## config.mk

```make
export PLATFORM = ihp-sg13g2
export DESIGN_NAME = bram_dump_reader_flat
export DESIGN_NICKNAME = d
export VERILOG_FILES = /design/src/rtl/bram_dump_reader_pkg.sv /design/src/rtl/bram_dump_reader_if.sv /design/src/rtl/bram_dump_reader.sv /design/src/flat_wrapper.sv
export SDC_FILE = /design/constraint.sdc
export NUM_CORES = 1
export LEC_CHECK = 0
export BUFFER_PORTS_ARGS = -buffer_cell sg13g2_buf_1
export CAP_MARGIN = 10
export CELL_PAD_IN_SITES_DETAIL_PLACEMENT = 1
export CELL_PAD_IN_SITES_GLOBAL_PLACEMENT = 2
export CORE_MARGIN = 22
export CORE_UTILIZATION = 33
export CTS_CLUSTER_SIZE = 4
export DETAILED_ROUTE_END_ITERATION = 8
export PLACE_DENSITY = 0.89
export SKIP_LAST_GASP = 1
export SLEW_MARGIN = 10
export SYNTH_ARGS = -nofsm -noshare
export SYNTH_HDL_FRONTEND = slang
export SYNTH_SLANG_ARGS = --single-unit
```

## constraint.sdc

```tcl
create_clock -name clk -period 1.4 [get_ports clk]
set_input_delay 0.28 -clock clk [delete_from_list [all_inputs] [get_ports clk]]
set_output_delay 0.28 -clock clk [all_outputs]
set_load 0.005 [all_outputs]
```

## src/rtl/bram_dump_reader_pkg.sv

```systemverilog
// ---------------------------------------------------------------------------
// bram_dump_reader_pkg
//   Shared constants and the FSM state type for the BRAM dump reader.
//   Default widths match the rv32i data BRAM: 4 KiB byte window holding
//   32-bit words, with one-cycle registered read latency on the debug port.
//   No ports (package).
// ---------------------------------------------------------------------------
package bram_dump_reader_pkg;

  localparam int DUMP_ADDR_WIDTH = 12;
  localparam int DUMP_DATA_WIDTH = 32;
  localparam int DUMP_RD_LATENCY = 1;
  localparam int DUMP_CNT_WIDTH  = 11;
  localparam int DUMP_WORD_BYTES = 4;

  // 3-bit encoding shared with the rv32i control definitions
  typedef enum logic [2:0] {
    DUMP_IDLE  = 3'd0,
    DUMP_ISSUE = 3'd1,
    DUMP_WAIT  = 3'd2,
    DUMP_HOLD  = 3'd3,
    DUMP_DONE  = 3'd4
  } dump_state_e;

  // The ISSUE cycle already accounts for one cycle of read latency, so WAIT
  // only needs to count the remaining RD_LATENCY-1 cycles down to zero.
  function automatic logic [1:0] lat_preload(input int rd_latency);
    return (rd_latency > 0) ? 2'(rd_latency - 1) : 2'd0;
  endfunction

endpackage

```

## src/rtl/bram_dump_reader_if.sv

```systemverilog
// ---------------------------------------------------------------------------
// bram_dump_reader_if
//   Valid/ready output stream of the dump reader.
//   m_valid  : beat valid (master -> slave)
//   m_ready  : consumer accepts beat when m_valid && m_ready (slave -> master)
//   m_data   : word read from the BRAM
//   m_addr   : byte address the word was read from
// ---------------------------------------------------------------------------
interface bram_dump_reader_if #(
  parameter int ADDR_WIDTH = bram_dump_reader_pkg::DUMP_ADDR_WIDTH,
  parameter int DATA_WIDTH = bram_dump_reader_pkg::DUMP_DATA_WIDTH
);

  logic                  m_valid;
  logic                  m_ready;
  logic [DATA_WIDTH-1:0] m_data;
  logic [ADDR_WIDTH-1:0] m_addr;

  modport master (output m_valid, output m_data, output m_addr, input m_ready);
  modport slave  (input m_valid, input m_data, input m_addr, output m_ready);

endinterface

```

## src/rtl/bram_dump_reader.sv

```systemverilog
// ---------------------------------------------------------------------------
// bram_dump_reader
//   Reads a contiguous window of a bram32 through its debug read port and
//   streams each word out over valid/ready, one word at a time (no prefetch).
//   Never writes the BRAM and never touches the CPU-owned read port.
// Ports
//   clk, rst    : single rising-edge clock, synchronous active-high reset
//   start       : one-cycle dump request, only honoured in IDLE
//   abort       : cancels a running dump (and blocks a start in IDLE)
//   base_addr   : first byte address, low two bits ignored
//   word_count  : number of words, sampled with start (0 = no beats)
//   debug_addr  : word-aligned address to bram32 debug_addr
//   debug_data  : read data from bram32 debug_data
//   m_if        : output stream (m_valid/m_ready/m_data/m_addr)
//   busy        : high from accepted start until done/abort
//   done        : one-cycle pulse once the last beat has handshaken
// ---------------------------------------------------------------------------
module bram_dump_reader
  import bram_dump_reader_pkg::*;
#(
  parameter int ADDR_WIDTH = DUMP_ADDR_WIDTH,
  parameter int DATA_WIDTH = DUMP_DATA_WIDTH,
  parameter int RD_LATENCY = DUMP_RD_LATENCY,
  parameter int CNT_WIDTH  = DUMP_CNT_WIDTH
) (
  input  logic                  clk,
  input  logic                  rst,
  input  logic                  start,
  input  logic                  abort,
  input  logic [ADDR_WIDTH-1:0] base_addr,
  input  logic [CNT_WIDTH-1:0]  word_count,
  output logic [ADDR_WIDTH-1:0] debug_addr,
  input  logic [DATA_WIDTH-1:0] debug_data,
  bram_dump_reader_if.master    m_if,
  output logic                  busy,
  output logic                  done
);

  localparam logic [ADDR_WIDTH-1:0] WORD_STEP  = ADDR_WIDTH'(DUMP_WORD_BYTES);
  localparam logic [ADDR_WIDTH-1:0] ALIGN_MASK = ~ADDR_WIDTH'(DUMP_WORD_BYTES - 1);
  localparam logic [1:0]            LAT_LOAD   = lat_preload(RD_LATENCY);
  localparam bit                    ZERO_LAT   = (RD_LATENCY == 0);

  dump_state_e           state;
  logic [ADDR_WIDTH-1:0] cur_addr;
  logic [CNT_WIDTH-1:0]  remaining;
  logic [1:0]            lat_cnt;

  // Dump sequencer. Every output is a register; debug_addr is loaded on the
  // transition into ISSUE so the BRAM sees the address for the whole ISSUE
  // cycle, which is what lets a combinational BRAM be captured in ISSUE.
  // done is raised on leaving DONE, so it appears together with busy=0.
  // An abort in any active state overrides whatever the case statement did,
  // which also suppresses the done pulse and drops a pending beat.
  always_ff @(posedge clk) begin
    if (rst) begin
      state        <= DUMP_IDLE;
      cur_addr     <= '0;
      remaining    <= '0;
      lat_cnt      <= 2'd0;
      debug_addr   <= '0;
      m_if.m_valid <= 1'b0;
      m_if.m_data  <= '0;
      m_if.m_addr  <= '0;
      busy         <= 1'b0;
      done         <= 1'b0;
    end else begin
      done <= 1'b0;
      case (state)
        DUMP_IDLE: begin
          if (start && !abort) begin
            cur_addr   <= base_addr & ALIGN_MASK;
            debug_addr <= base_addr & ALIGN_MASK;
            remaining  <= word_count;
            busy       <= 1'b1;
            state      <= (word_count == '0) ? DUMP_DONE : DUMP_ISSUE;
          end
        end
        DUMP_ISSUE: begin
          if (ZERO_LAT) begin
            m_if.m_data  <= debug_data;
            m_if.m_addr  <= cur_addr;
            m_if.m_valid <= 1'b1;
            state        <= DUMP_HOLD;
          end else begin
            lat_cnt <= LAT_LOAD;
            state   <= DUMP_WAIT;
          end
        end
        DUMP_WAIT: begin
          if (lat_cnt == 2'd0) begin
            m_if.m_data  <= debug_data;
            m_if.m_addr  <= cur_addr;
            m_if.m_valid <= 1'b1;
            state        <= DUMP_HOLD;
          end else begin
            lat_cnt <= lat_cnt - 2'd1;
          end
        end
        DUMP_HOLD: begin
          if (m_if.m_ready) begin
            m_if.m_valid <= 1'b0;
            remaining    <= remaining - CNT_WIDTH'(1);
            if (remaining == CNT_WIDTH'(1)) begin
              state <= DUMP_DONE;
            end else begin
              cur_addr   <= cur_addr + WORD_STEP;
              debug_addr <= cur_addr + WORD_STEP;
              state      <= DUMP_ISSUE;
            end
          end
        end
        DUMP_DONE: begin
          done  <= 1'b1;
          busy  <= 1'b0;
          state <= DUMP_IDLE;
        end
        default: begin
          state <= DUMP_IDLE;
        end
      endcase

      if (abort && (state != DUMP_IDLE)) begin
        state        <= DUMP_IDLE;
        m_if.m_valid <= 1'b0;
        busy         <= 1'b0;
        done         <= 1'b0;
      end
    end
  end

endmodule

```

## src/flat_wrapper.sv

```systemverilog
// flat-port wrapper written by rule: the top's interface ports become plain ports
module bram_dump_reader_flat import bram_dump_reader_pkg::*;
#(
  parameter int ADDR_WIDTH = DUMP_ADDR_WIDTH,
  parameter int DATA_WIDTH = DUMP_DATA_WIDTH,
  parameter int RD_LATENCY = DUMP_RD_LATENCY,
  parameter int CNT_WIDTH  = DUMP_CNT_WIDTH
)
  (clk, rst, start, abort, base_addr, word_count, debug_addr, debug_data, busy, done, m_if_m_valid, m_if_m_data, m_if_m_addr, m_if_m_ready);
  bram_dump_reader_if #(.ADDR_WIDTH(ADDR_WIDTH), .DATA_WIDTH(DATA_WIDTH)) m_if_i ();
  input  logic clk;
  input  logic rst;
  input  logic start;
  input  logic abort;
  input  logic [ADDR_WIDTH-1:0] base_addr;
  input  logic [CNT_WIDTH-1:0] word_count;
  output logic [ADDR_WIDTH-1:0] debug_addr;
  input  logic [DATA_WIDTH-1:0] debug_data;
  output logic busy;
  output logic done;
  output wire logic [$bits(m_if_i.m_valid)-1:0] m_if_m_valid;
  output wire logic [$bits(m_if_i.m_data)-1:0] m_if_m_data;
  output wire logic [$bits(m_if_i.m_addr)-1:0] m_if_m_addr;
  input wire logic [$bits(m_if_i.m_ready)-1:0] m_if_m_ready;
  assign m_if_m_valid = m_if_i.m_valid;
  assign m_if_m_data = m_if_i.m_data;
  assign m_if_m_addr = m_if_i.m_addr;
  assign m_if_i.m_ready = m_if_m_ready;
  bram_dump_reader #(.ADDR_WIDTH(ADDR_WIDTH), .DATA_WIDTH(DATA_WIDTH), .RD_LATENCY(RD_LATENCY), .CNT_WIDTH(CNT_WIDTH)) u_core (.clk(clk), .rst(rst), .start(start), .abort(abort), .base_addr(base_addr), .word_count(word_count), .debug_addr(debug_addr), .debug_data(debug_data), .m_if(m_if_i), .busy(busy), .done(done));
endmodule
```

# == Yosys cells after proc, flatten, opt, wreduce, memory -nomap -nowiden ==
# Index checks and enable logic that the tools add are counted.
# Widths: inputs -> output; s select.
# classes
n_addsub,3
n_eq_ne,10
n_mux,21
reduce_logical,19
# ops
op,n
$mux 12,3
$pmux 12 s2,1
$mux 11,2
$pmux 11 s2,1
$mux 3,5
$add 12x3->12 const B,1
$pmux 3 s4,1
$eq 11x1->1 const B,1
$logic_not 11->1,1
$sub 11x1->11 const B,1
$reduce_and 3->1,3
$reduce_bool 2->1,4
$eq 3x2->1 const B,2
$ne 2x2->1 const B,3
$reduce_and 2->1,3
$mux 1,4
$ne 2x1->1 const B,2
$pmux 1 s2,2
$pmux 2 s2,1
$reduce_and 4->1,1
$eq 3x1->1 const B,1
$eq 3x3->1 const B,1
$logic_not 3->1,1
$reduce_bool 3->1,1
other kinds (6),7
# word_totals
register_bits,75
input_bits,60
output_inout_bits,59

# == Depth between registers and ports, before layout ==
# Gate-level depths: netlist of run 1.
# logic_depth
word_depth,4
mapped_depth,8
mapped_depth_nobuf,5

# == Worst setup path before layout of run 1 ==
# Ideal clock, no wire load.
# synth_path
path_kind,input to register
start,input port start
end,register u_core.debug_addr[6]
setup_time_ps,128
t_arrival_ps,1031
t_required_ps,1272
path_slack_ps,241
stages,7
path_buffers,2
path_cell_list,nor2b_1 -> nand2_2 -> a221oi_1 -> buf_4 -> buf_16 -> a22oi_1 -> o21ai_1
# synth_via
elab_chain_len,3
# synth_lines
element,line,source
start: declaration,flat_wrapper.sv:13,input logic start;
$logic_and 1x1->1,bram_dump_reader.sv:71,if (start && !abort) begin
$ne 2x1->1 (no line),-,
$reduce_and 4->1 (no line),-,
end signal: assignment,bram_dump_reader.sv:73,debug_addr <= base_addr & ALIGN_MASK;
end signal: assignment,bram_dump_reader.sv:108,debug_addr <= cur_addr + WORD_STEP;
end: declaration,bram_dump_reader.sv:32,"output logic [ADDR_WIDTH-1:0] debug_addr,"
# Every way passes these cells.
# A chain may end at the register's enable or synchronous reset.

# == Worst setup path in the final report of run 1 ==
# layout_path
start,register u_core.state[1]
end,register u_core.debug_addr[9]
# layout_via
elab_chain_len,3
# layout_lines
element,line,source
start: declaration,bram_dump_reader.sv:44,dump_state_e state;
start signal: assignment,bram_dump_reader.sv:76,state <= (word_count == '0) ? DUMP_DONE : DUMP_ISSUE;
$eq 3x2->1 or $logic_not 3->1 (tied branches),bram_dump_reader.sv:69,case (state)
"$ne 2x2->1 (no line), or another cell as far along",-,
$reduce_and 4->1 (no line),-,
# Parallel ways exist; a longest one is shown, timed or not.

==> metrics.txt, run 1 <==
# TYPE chip_impl_metric gauge
chip_impl_info{name="run_status",value="complete, but fails checks"} 1
chip_impl_info{name="failed_checks",value="fanout limit"} 1
chip_impl_metric{name="core_area",unit="sq um"} 19900
chip_impl_metric{name="timing.critical_path.arrival",unit="ns"} 1.43
chip_impl_metric{name="setup_violations",unit=""} 0
chip_impl_metric{name="diodes",unit=""} 0
chip_impl_metric{name="post_route_drc",unit=""} 0
chip_impl_metric{name="slew_viol_final",unit=""} 0
chip_impl_metric{name="initial_standard_cell_utilization_of_the_core",unit="%"} 33.8
chip_impl_metric{name="synth.yosys.seq_area_share",unit="%"} 51.6
chip_impl_metric{name="routed_wire_length_per_instance",unit="microns"} 25.6
chip_impl_metric{name="critPathRequiredTime",unit="ns"} 1.56
chip_impl_metric{name="layout.core_utilization",unit="%"} 45.5
chip_impl_metric{name="synth.distinct_cells",unit=""} 33
chip_impl_metric{name="final_nets",unit=""} 725
chip_impl_metric{name="design.die.area",unit="sq um"} 34900
chip_impl_info{name="ys_top_cells_by_area",value="dfrbpq_1 52%, nand2_1 11%, a21oi_1 9.6%, o21ai_1 4.0%, buf_1 2.4%"} 1
chip_impl_metric{name="numCtsBuffers",unit=""} 17
chip_impl_metric{name="powerDensity",unit="nW/um^2"} 665
chip_impl_metric{name="synth.cell_area",unit="sq um"} 6740
chip_impl_info{name="critical_path_class",value="reg -> reg"} 1
chip_impl_metric{name="cts.path.max_buffers",unit=""} 2
chip_impl_metric{name="vias_per_cell",unit=""} 5.33
chip_impl_info{name="rsz_0062_raised_after_global_routing",value="no"} 1
chip_impl_metric{name="postCtsHoldBufs",unit=""} 0
chip_impl_metric{name="grt_use_metal3",unit="%"} 9.48
chip_impl_metric{name="vias",unit=""} 3584
chip_impl_metric{name="finalWirelength",unit="microns"} 17200
chip_impl_metric{name="dp_cells",unit=""} 643
chip_impl_info{name="cts_tree",value="built"} 1
chip_impl_metric{name="layout.cells.non_filler",unit=""} 672
chip_impl_metric{name="cellLeakagePower",unit="uW"} 0.651
chip_impl_metric{name="num_clock_sinks",unit=""} 71
chip_impl_metric{name="skew_final",unit="ns"} 0.00327
chip_impl_metric{name="worst_pin_slew",unit="ns"} 0.248
chip_impl_metric{name="clock_latency",unit="ns"} 0.29
chip_impl_metric{name="groute.layer.metal2.usage",unit="%"} 18.1
chip_impl_metric{name="first_global_vias",unit=""} 3782
chip_impl_metric{name="grt_first_pass_wirelength",unit="microns"} 25900
chip_impl_metric{name="clock.fmax",unit="MHz"} 790
chip_impl_metric{name="core.rowCount",unit=""} 37
chip_impl_metric{name="hold_viol",unit=""} 0
chip_impl_metric{name="worstPathMaxFanout",unit=""} 8
chip_impl_metric{name="portBuffers",unit=""} 112
chip_impl_info{name="yosysTopAreaCell",value="dfrbpq_1"} 1
chip_impl_info{name="worst_setup_path_end_kind",value="flop"} 1
chip_impl_metric{name="io-pin-count",unit=""} 119
chip_impl_metric{name="power.total",unit="uW"} 6030
chip_impl_metric{name="clk_pin_slew",unit="ns"} 0.03
chip_impl_info{name="clk_root_buffer_cell",value="buf_8"} 1
chip_impl_metric{name="initialDrtViolationCount",unit=""} 163
chip_impl_metric{name="overflow",unit=""} 0
chip_impl_metric{name="post-route-min-period",unit="ns"} 1.27
chip_impl_metric{name="synth_top_cell_area_share",unit="%"} 51.6
chip_impl_metric{name="finalSetupTns",unit="ns"} 0
chip_impl_metric{name="area_added_between_synthesis_and_finish",unit="%"} 34.5
chip_impl_metric{name="period_share",unit="%"} 90.4
chip_impl_metric{name="drt-pass1-iter-count",unit=""} 4
chip_impl_metric{name="drv.max_cap_violation_count",unit=""} 0
chip_impl_metric{name="postSynthAreaPerCell",unit="sq um"} 15.4
chip_impl_metric{name="drive_gt1_share",unit="%"} 5.65
chip_impl_metric{name="timing.max_slew.rel_slack",unit="%"} 90.1
chip_impl_info{name="grt-busiest-layer",value="Metal2"} 1
chip_impl_metric{name="nWellTaps",unit=""} 0
chip_impl_metric{name="gpl.final_weighted_congestion",unit=""} 0.499
chip_impl_metric{name="cts-htree-levels",unit=""} 4
chip_impl_metric{name="dp_hpwl",unit="microns"} 13800
chip_impl_metric{name="synthesis.yosys.warnings",unit=""} 1
chip_impl_metric{name="worst_hold_slack",unit="ns"} 0.161
chip_impl_metric{name="number_of_max_fanout_violations_in_the_final_report",unit=""} 1
chip_impl_metric{name="synth_cells",unit=""} 438
chip_impl_metric{name="globalRoutemetal4Util",unit="%"} 0
chip_impl_metric{name="route.antenna.remaining_nets",unit=""} 0
chip_impl_metric{name="global_route.usage.total",unit="%"} 6.64
chip_impl_metric{name="worst_ir_drop_vdd",unit="mV"} 12.0
chip_impl_info{name="critical_path_launch_point_type",value="flop"} 1
chip_impl_metric{name="yosys_register_bits",unit=""} 71
chip_impl_metric{name="die_y",unit="microns"} 187
chip_impl_metric{name="grt_max_degree",unit=""} 17
chip_impl_metric{name="antenna_found_initial",unit=""} 0
chip_impl_metric{name="die_w",unit="microns"} 187
chip_impl_info{name="hold_class",value="in -> reg"} 1
[worst paths after layout]
| path | cells past startpoint | to | start | slack, ns |
|---|---|---|---|---|
| worst max-delay path | 7 | u_core.debug_addr[9] | u_core.state[1] | 0.13 |
| worst min-delay path | 3 | u_core.m_if.m_data[21] | debug_data[21] | 0.16 |
| worst min register to register | 2 | u_core.lat_cnt[1] | u_core.lat_cnt[1] | 0.29 |
| worst max register to register | 7 | u_core.debug_addr[9] | u_core.state[1] | 0.13 |
[critical path, stage by stage (launching register included)]
cell	delay (ns)
dfrbpq_1	0.24
nor2b_2	0.19
and2_1	0.13
buf_1	0.13
buf_2	0.16
o21ai_1	0.07
a21o_1	0.13
a21oi_1	0.07
[sequential cells by signal (all words and copies together), names as in the netlist]
| name | flops |
|---|---|
| u_core.m_if.m_data | 32 |
| u_core.m_if.m_addr | 10 |
| u_core.state | 3 |
| u_core.done | 1 |
| u_core.busy | 1 |
| u_core.lat_cnt | 2 |
| u_core.m_if.m_valid | 1 |
| u_core.debug_addr | 10 |
| u_core.remaining | 11 |
[placed cells by master, fill, tap and decap left out, types with 3 or more instances in the layout]
cell type	instances
buf_1	157
a21oi_1	71
buf_16	16
dfrbpq_1	70
a221oi_1	5
nor2_1	13
and3_1	6
nand2_1	103
nor3_1	17
nand4_1	5
o21ai_1	30
tiehi	71
a21o_1	12
nand2b_1	7
tielo	4
buf_2	6
buf_4	3
nor2b_1	4
nor4_1	6
and2_1	12
buf_8	4
a22oi_1	6
inv_1	23
nand3_1	3
[through the flow]
stage                     cell area, sq um  setup slack, ns
after global placement                8240            0.121
after detailed placement              8240           0.0878
final                                 9070            0.135
after global routing                  9070           0.0347
after CTS                             9030           0.0662
after floorplan                       7270            0.241
[layer usage]
layer / up-vias / routed length (microns)
Metal1: 1943 / -
Metal2: 1606 / 9940
Metal3: 35 / 7050
Metal4: 0 / 199
Metal5: - / 0
[where the power goes]
group / switching (uW) / internal [uW]
Combinational: 348 / 234
Sequential: 71.2 / 2910
Clock: 739 / 1730
Total: 1160 / 4870
[Yosys cell counts]
cell / instances
and2_1: 13
nand2_1: 103
buf_16: 1
nand2b_1: 7
mux2_1: 2
or2_1: 2
tiehi: 1
and3_1: 6
or3_1: 2
a221oi_1: 5
o21ai_1: 30
a21oi_2: 1
nor2b_2: 1
nor3_1: 17
nor4_1: 6
nand4_1: 5
nand3_1: 3
nor2b_1: 4
a21o_1: 12
or2_2: 2
nor4_2: 1
a22oi_1: 6
nand3b_1: 1
tielo: 1
inv_1: 14
or4_1: 2
buf_4: 2
a21oi_1: 71
nor2_1: 13
dfrbpq_1: 71
buf_2: 9
buf_1: 22
nand2_2: 2
[area by class of cell]
class,instances,area [sq um]
fill,1479,10900
inverter,14,76.2
timing repair buffer,169,1310
clock inverter,9,49.0
tie,75,544
sequential,71,3480
multi-input combinational,317,2860
clock buffer,17,749
[cells by family (layout without fill, tap and decap cells)]
family                 count (synthesis)  count (layout)  share of synthesized area [%]
DFF                                   71              71                           51.6
other                                  2              75                          0.215
muxes                                  2               2                          0.538
AOI/OAI and AO/OA                    125             125                           18.1
and+or+nand+nor                      190             190                           23.7
buffers and inverters                 48             209                           5.81
[timing repair]
action,CTS,global route
setup buffers,0,3
endpoints found under the setup margin,0,6
resized for setup,0,3
hold endpoints to repair,0,0
Power figures use the tool's default switching activity.
==> run 2: changes to the inputs <==
--- a/config.mk
+++ b/config.mk
@@ -10,10 +10,11 @@
 export CELL_PAD_IN_SITES_DETAIL_PLACEMENT = 1
 export CELL_PAD_IN_SITES_GLOBAL_PLACEMENT = 2
 export CORE_MARGIN = 22
-export CORE_UTILIZATION = 33
+export CORE_UTILIZATION = 34
+export CTS_BUF_LIST = sg13g2_buf_4
 export CTS_CLUSTER_SIZE = 4
 export DETAILED_ROUTE_END_ITERATION = 8
-export PLACE_DENSITY = 0.89
+export PLACE_DENSITY = 0.91
 export SKIP_LAST_GASP = 1
 export SLEW_MARGIN = 10
 export SYNTH_ARGS = -nofsm -noshare
==> metrics.txt, run 2 (synthesized netlist as in run 1, its figures left out) <==
# TYPE chip_impl_metric gauge
chip_impl_metric{name="gpl.final_weighted_congestion",unit=""} 0.528
chip_impl_metric{name="critPathRequiredTime",unit="ns"} 1.56
chip_impl_metric{name="timing.critical_path.arrival",unit="ns"} 1.46
chip_impl_info{name="top_layer_used",value="Metal4"} 1
chip_impl_metric{name="cts_resized",unit=""} 0
chip_impl_metric{name="hold_viol",unit=""} 0
chip_impl_metric{name="setup_violations",unit=""} 0
chip_impl_metric{name="drt-metal2-wl",unit="microns"} 9070
chip_impl_metric{name="route.antenna.remaining_nets",unit=""} 0
chip_impl_metric{name="metal4_wirelength",unit="microns"} 272
chip_impl_metric{name="io-pin-count",unit=""} 119
chip_impl_metric{name="num_clock_sinks",unit=""} 71
chip_impl_metric{name="post_route_drc",unit=""} 0
chip_impl_info{name="rr_startpoint",value="u_core.state[0]"} 1
chip_impl_metric{name="layout.core_utilization",unit="%"} 43.1
chip_impl_metric{name="largest_register_ffs",unit=""} 32
chip_impl_metric{name="post-route-min-period",unit="ns"} 1.30
chip_impl_metric{name="die_w",unit="microns"} 185
chip_impl_metric{name="design.die.area",unit="sq um"} 34200
chip_impl_info{name="worstPathCellList",value="and2_1 -> nand2_2 -> a221oi_1 -> buf_2 -> buf_2 -> a21o_1 -> a21oi_1"} 1
chip_impl_info{name="hold_class",value="in -> reg"} 1
chip_impl_info{name="biggestRegsByFlops",value="u_core.m_if.m_data (32), u_core.remaining (11)"} 1
chip_impl_metric{name="worstPathMaxFanout",unit=""} 8
chip_impl_metric{name="post_cts.repair.setup_buffers",unit=""} 0
chip_impl_metric{name="wl_metal3",unit="microns"} 7130
chip_impl_metric{name="vias_per_cell",unit=""} 5.32
chip_impl_metric{name="cts-htree-levels",unit=""} 4
chip_impl_metric{name="ff2ff_setup_slack",unit="ns"} 0.10
chip_impl_metric{name="slew_viol_final",unit=""} 0
chip_impl_metric{name="die_y",unit="microns"} 185
chip_impl_metric{name="clock.fmax",unit="MHz"} 771
chip_impl_metric{name="worst_pin_slew",unit="ns"} 0.269
chip_impl_metric{name="stdcell_area",unit="sq um"} 8470
chip_impl_info{name="critical_path_launch_point_type",value="flop"} 1
chip_impl_info{name="layout_common_cells",value="144 x buf_1, 103 x nand2_1, 71 x a21oi_1, 71 x dfrbpq_1, 71 x tiehi"} 1
chip_impl_metric{name="numCtsBuffers",unit=""} 17
chip_impl_metric{name="drv.max_cap_violation_count",unit=""} 0
chip_impl_metric{name="skew_final",unit="ns"} 0.00477
chip_impl_metric{name="worst_ir_drop_vdd",unit="mV"} 9.71
chip_impl_metric{name="finalSetupTns",unit="ns"} 0
chip_impl_metric{name="timing.max_slew.rel_slack",unit="%"} 89.3
chip_impl_info{name="clk_root_buffer_cell",value="buf_4"} 1
chip_impl_metric{name="crit_path_max_incr_delay",unit="ns"} 0.25
chip_impl_metric{name="reg2reg_depth",unit=""} 7
chip_impl_info{name="registers.top_by_ff_count",value="u_core.m_if.m_data"} 1
chip_impl_metric{name="core.rowCount",unit=""} 37
chip_impl_metric{name="area_added_between_synthesis_and_finish",unit="%"} 25.6
chip_impl_info{name="mostFrequentLayoutCell",value="buf_1"} 1
chip_impl_info{name="run_status",value="complete, but fails checks"} 1
chip_impl_metric{name="core_area",unit="sq um"} 19700
chip_impl_info{name="hold-path-endpoint",value="u_core.m_if.m_data[13]"} 1
chip_impl_metric{name="drive_gt1_share",unit="%"} 6.33
chip_impl_metric{name="grt_max_degree",unit=""} 17
chip_impl_info{name="failed_checks",value="fanout limit"} 1
chip_impl_metric{name="antenna_found_initial",unit=""} 0
chip_impl_metric{name="min_delay_path_depth",unit=""} 3
chip_impl_metric{name="portBuffers",unit=""} 112
chip_impl_info{name="rsz_0062_raised_after_global_routing",value="no"} 1
chip_impl_metric{name="diodes",unit=""} 0
chip_impl_metric{name="cts.path.max_buffers",unit=""} 2
chip_impl_metric{name="nWellTaps",unit=""} 0
chip_impl_metric{name="dp_cells",unit=""} 637
chip_impl_metric{name="first_global_vias",unit=""} 3757
chip_impl_metric{name="clock_latency",unit="ns"} 0.28
chip_impl_metric{name="grt_first_pass_wirelength",unit="microns"} 25300
chip_impl_metric{name="global_route.usage.total",unit="%"} 6.54
chip_impl_metric{name="count_of_filler_cells_inserted_in_the_layout",unit=""} 1488
chip_impl_metric{name="final_nets",unit=""} 716
chip_impl_metric{name="period_share",unit="%"} 92.6
chip_impl_metric{name="finalWirelength",unit="microns"} 16500
chip_impl_metric{name="overflow",unit=""} 0
chip_impl_info{name="worst_setup_path_end_kind",value="flop"} 1
chip_impl_metric{name="number_of_max_fanout_violations_in_the_final_report",unit=""} 1
chip_impl_metric{name="layout.cells.non_filler",unit=""} 663
chip_impl_metric{name="dp_hpwl",unit="microns"} 13600
chip_impl_metric{name="dpl_cell_area",unit="sq um"} 8160
chip_impl_metric{name="cellLeakagePower",unit="uW"} 0.655
chip_impl_metric{name="vias",unit=""} 3524
chip_impl_metric{name="clk_pin_slew",unit="ns"} 0.05
chip_impl_metric{name="routed_wire_length_per_instance",unit="microns"} 24.9
chip_impl_info{name="crit_path_frequent_cell",value="buf_2"} 1
chip_impl_info{name="holdCritStartpoint",value="debug_data[13]"} 1
chip_impl_info{name="worst_path_max_delay_cell",value="dfrbpq_1"} 1
chip_impl_info{name="cts_tree",value="built"} 1
chip_impl_info{name="rr_endpoint",value="u_core.debug_addr[8]"} 1
chip_impl_metric{name="powerDensity",unit="nW/um^2"} 530
chip_impl_metric{name="initial_standard_cell_utilization_of_the_core",unit="%"} 34.3
chip_impl_metric{name="drt-pass1-iter-count",unit=""} 4
chip_impl_metric{name="power.total",unit="uW"} 4490
chip_impl_info{name="critical_path_class",value="reg -> reg"} 1
chip_impl_metric{name="postCtsHoldBufs",unit=""} 0
chip_impl_metric{name="initialDrtViolationCount",unit=""} 138
## run 2: per-layer routing
metal	GRT usage [%]	up-vias
Metal1	-	1921
Metal2	16.8	1571
Metal3	10.1	32
Metal4	0	0
Metal5	0	-
## run 2: final cells by class
class | instances | area [sq um] | area share, %
Multi-Input combinational cell | 317 | 2870 | 33.8
Clock buffer | 17 | 247 | 2.91
Clock inverter | 9 | 49.0 | 0.578
Timing Repair Buffer | 160 | 1210 | 14.3
Sequential cell | 71 | 3480 | 41.1
Tie cell | 75 | 544 | 6.43
Inverter | 14 | 76.2 | 0.900
## run 2: report_power, final
part	internal, uW	total, uW	switching, uW
clock network	461	969	507
logic	222	560	338
registers	2900	2960	67.6
## run 2: stage by stage
stage | hold WS [ns] | worst slack [ns]
final | 0.162 | 0.103
after global routing | 0.126 | 0.00558
after CTS | 0.144 | 0.0717
after detailed placement | 0.287 | 0.0750
after global placement | 0.283 | 0.0964
after floorplan | 0.263 | 0.241
## run 2: critical path, delay by kind of cell (launching register included)
| kind | cells | cell delay (ns) |
|---|---|---|
| simple gates | 2 | 0.28 |
| buf+inv | 2 | 0.30 |
| compound gates | 3 | 0.35 |
| flops | 1 | 0.25 |
## run 2: worst max-delay path by stage
stage | from | endpoint | cells after the start
6_report | u_core.state[0] | u_core.debug_addr[8] | 7
5_1_grt | u_core.state[1] | u_core.debug_addr[3] | 7
4_1_cts | u_core.state[0] | u_core.m_if.m_data[1] | 7
3_5_place_dp | abort | u_core.debug_addr[8] | 8
3_3_place_gp | start | u_core.debug_addr[3] | 8
2_1_floorplan | start | u_core.debug_addr[6] | 7
==> run 3: changes to the inputs <==
--- a/config.mk
+++ b/config.mk
@@ -10,11 +10,11 @@
 export CELL_PAD_IN_SITES_DETAIL_PLACEMENT = 1
 export CELL_PAD_IN_SITES_GLOBAL_PLACEMENT = 2
 export CORE_MARGIN = 22
-export CORE_UTILIZATION = 34
+export CORE_UTILIZATION = 36
 export CTS_BUF_LIST = sg13g2_buf_4
 export CTS_CLUSTER_SIZE = 4
 export DETAILED_ROUTE_END_ITERATION = 8
-export PLACE_DENSITY = 0.91
+export PLACE_DENSITY = 0.95
 export SKIP_LAST_GASP = 1
 export SLEW_MARGIN = 10
 export SYNTH_ARGS = -nofsm -noshare
==> constraint.sdc (replaced) <==
create_clock -name clk -period 1.52 [get_ports clk]
set_input_delay 0.304 -clock clk [delete_from_list [all_inputs] [get_ports clk]]
set_output_delay 0.304 -clock clk [all_outputs]
set_load 0.005 [all_outputs]
==> metrics.txt, run 3 (synthesized netlist as in run 1, its figures left out) <==
# TYPE chip_impl_metric gauge
chip_impl_info{name="layout_common_cells",value="153 x buf_1, 103 x nand2_1, 71 x a21oi_1, 71 x dfrbpq_1, 71 x tiehi"} 1
chip_impl_metric{name="postCtsHoldBufs",unit=""} 0
chip_impl_metric{name="post_cts.repair.setup_buffers",unit=""} 0
chip_impl_metric{name="initial_standard_cell_utilization_of_the_core",unit="%"} 36.3
chip_impl_metric{name="timing.critical_path.arrival",unit="ns"} 1.55
chip_impl_info{name="crit_path_frequent_cell",value="buf_2"} 1
chip_impl_metric{name="worstPathMaxFanout",unit=""} 8
chip_impl_metric{name="slew_viol_final",unit=""} 0
chip_impl_metric{name="critPathRequiredTime",unit="ns"} 1.68
chip_impl_metric{name="initialDrtViolationCount",unit=""} 199
chip_impl_info{name="critical_path_launch_point_type",value="flop"} 1
chip_impl_info{name="worst_path_max_delay_cell",value="or4_1"} 1
chip_impl_metric{name="cts.path.max_buffers",unit=""} 2
chip_impl_info{name="cts_tree",value="built"} 1
chip_impl_metric{name="ff2ff_setup_slack",unit="ns"} 0.13
chip_impl_metric{name="regArea",unit="sq um"} 3480
chip_impl_info{name="run_status",value="complete, but fails checks"} 1
chip_impl_info{name="worst_path_dominant_cell_family",value="simple AND/OR/NAND/NOR gates"} 1
chip_impl_metric{name="crit_path_max_incr_delay",unit="ns"} 0.24
chip_impl_metric{name="first_global_vias",unit=""} 3747
chip_impl_metric{name="io-pin-count",unit=""} 119
chip_impl_metric{name="finalSetupTns",unit="ns"} 0
chip_impl_metric{name="post-route-min-period",unit="ns"} 1.39
chip_impl_metric{name="hold_viol",unit=""} 0
chip_impl_metric{name="metal4_wirelength",unit="microns"} 482
chip_impl_metric{name="cts_resized",unit=""} 0
chip_impl_metric{name="core.rowCount",unit=""} 36
chip_impl_metric{name="core_area",unit="sq um"} 18600
chip_impl_metric{name="powerDensity",unit="nW/um^2"} 490
chip_impl_metric{name="timing.max_slew.rel_slack",unit="%"} 84.5
chip_impl_metric{name="final_nets",unit=""} 716
chip_impl_metric{name="worst_hold_slack",unit="ns"} 0.181
chip_impl_metric{name="gpl.final_weighted_congestion",unit=""} 0.554
chip_impl_metric{name="setup_violations",unit=""} 0
chip_impl_metric{name="grt_max_degree",unit=""} 17
chip_impl_metric{name="layout.core_utilization",unit="%"} 45.6
chip_impl_info{name="mostFrequentLayoutCell",value="buf_1"} 1
chip_impl_metric{name="number_of_max_fanout_violations_in_the_final_report",unit=""} 1
chip_impl_metric{name="overflow",unit=""} 0
chip_impl_info{name="clk_root_buffer_cell",value="buf_4"} 1
chip_impl_metric{name="routed_wire_length_per_instance",unit="microns"} 25.8
chip_impl_metric{name="skew_final",unit="ns"} 0.00466
chip_impl_metric{name="drt-metal2-wl",unit="microns"} 9540
chip_impl_info{name="worstPathCellList",value="or4_1 -> nor4_2 -> a221oi_1 -> buf_2 -> buf_2 -> a21o_1 -> a21oi_1"} 1
chip_impl_metric{name="timing.critical_path.buf_inv",unit=""} 2
chip_impl_metric{name="grt_first_pass_wirelength",unit="microns"} 26200
chip_impl_metric{name="design.die.area",unit="sq um"} 32700
chip_impl_info{name="registers.top_by_ff_count",value="u_core.m_if.m_data"} 1
chip_impl_metric{name="drv.max_cap_violation_count",unit=""} 0
chip_impl_metric{name="worst_pin_slew",unit="ns"} 0.389
chip_impl_metric{name="portBuffers",unit=""} 112
chip_impl_metric{name="post_route_drc",unit=""} 0
chip_impl_metric{name="multi_input_comb_area",unit="sq um"} 2870
chip_impl_metric{name="num_clock_sinks",unit=""} 71
chip_impl_metric{name="area_added_between_synthesis_and_finish",unit="%"} 25.6
chip_impl_metric{name="die_w",unit="microns"} 181
chip_impl_metric{name="global_route.usage.total",unit="%"} 7.06
chip_impl_metric{name="route.antenna.remaining_nets",unit=""} 0
chip_impl_metric{name="cellLeakagePower",unit="uW"} 0.589
chip_impl_metric{name="cts-htree-levels",unit=""} 4
chip_impl_metric{name="diodes",unit=""} 0
chip_impl_metric{name="largest_register_ffs",unit=""} 32
chip_impl_metric{name="wl_metal3",unit="microns"} 7080
chip_impl_metric{name="clock_latency",unit="ns"} 0.29
chip_impl_info{name="failed_checks",value="fanout limit"} 1
chip_impl_metric{name="worst_ir_drop_vdd",unit="mV"} 9.82
chip_impl_metric{name="nWellTaps",unit=""} 0
chip_impl_metric{name="stdcell_area",unit="sq um"} 8470
chip_impl_metric{name="numCtsBuffers",unit=""} 17
chip_impl_info{name="biggestRegsByFlops",value="u_core.m_if.m_data (32), u_core.remaining (11)"} 1
chip_impl_info{name="hold_class",value="in -> reg"} 1
chip_impl_info{name="critical_path_class",value="reg -> reg"} 1
chip_impl_metric{name="clock.fmax",unit="MHz"} 718
chip_impl_info{name="worst_setup_path_end_kind",value="flop"} 1
chip_impl_metric{name="finalWirelength",unit="microns"} 17100
chip_impl_metric{name="antenna_found_initial",unit=""} 0
chip_impl_metric{name="count_of_filler_cells_inserted_in_the_layout",unit=""} 1393
chip_impl_metric{name="drive_gt1_share",unit="%"} 4.98
chip_impl_metric{name="drt-pass1-iter-count",unit=""} 4
chip_impl_metric{name="die_y",unit="microns"} 181
chip_impl_metric{name="dpl_cell_area",unit="sq um"} 8160
chip_impl_metric{name="vias_per_cell",unit=""} 5.49
chip_impl_metric{name="clk_pin_slew",unit="ns"} 0.05
chip_impl_metric{name="dp_hpwl",unit="microns"} 13900
chip_impl_metric{name="vias",unit=""} 3643
chip_impl_info{name="rsz_0062_raised_after_global_routing",value="yes"} 1
chip_impl_metric{name="power.total",unit="uW"} 4150
chip_impl_metric{name="period_share",unit="%"} 91.6
-- run 3: routing by layer --
layer   global-route usage, %  part of all wire, %
Metal5                      0               0.0058
Metal2                   19.0                   56
Metal3                   10.3                   41
Metal4                      0                  2.8
-- run 3: final timing paths --
kind,startpoint,endpoint,depth (start not counted)
min reg2reg,u_core.m_if.m_data[12],u_core.m_if.m_data[12],2
max reg2reg,u_core.remaining[7],u_core.debug_addr[10],7
min,debug_data[23],u_core.m_if.m_data[23],3
max,u_core.remaining[7],u_core.debug_addr[10],7
-- run 3: where the power goes --
part	internal [uW]	total (uW)	switching (uW)
Clock	425	890	465
Sequential	2670	2730	66.8
Combinational	203	524	321
Total	3300	4150	853
-- run 3: layout make-up --
cell class / count / share of cell area, %
inverters: 14 / 0.900
clock inverters: 9 / 0.579
clock buffers: 17 / 2.91
tie cells: 75 / 6.43
multi-input cells: 317 / 33.9
flip-flops and latches: 71 / 41.1
repair buffers: 160 / 14.2
-- run 3: through the flow --
step | setup WS (ns) | std cells
floorplan | 0.337 | 511
global placement | 0.114 | 637
detailed placement | 0.103 | 637
CTS | 0.110 | 663
global route | -0.00859 | 663
finish | 0.128 | 663
-- run 3: worst min-delay path: stages --
cell,delay [ns]
buf_1,0.05
nand2_1,0.03
a21oi_1,0.05
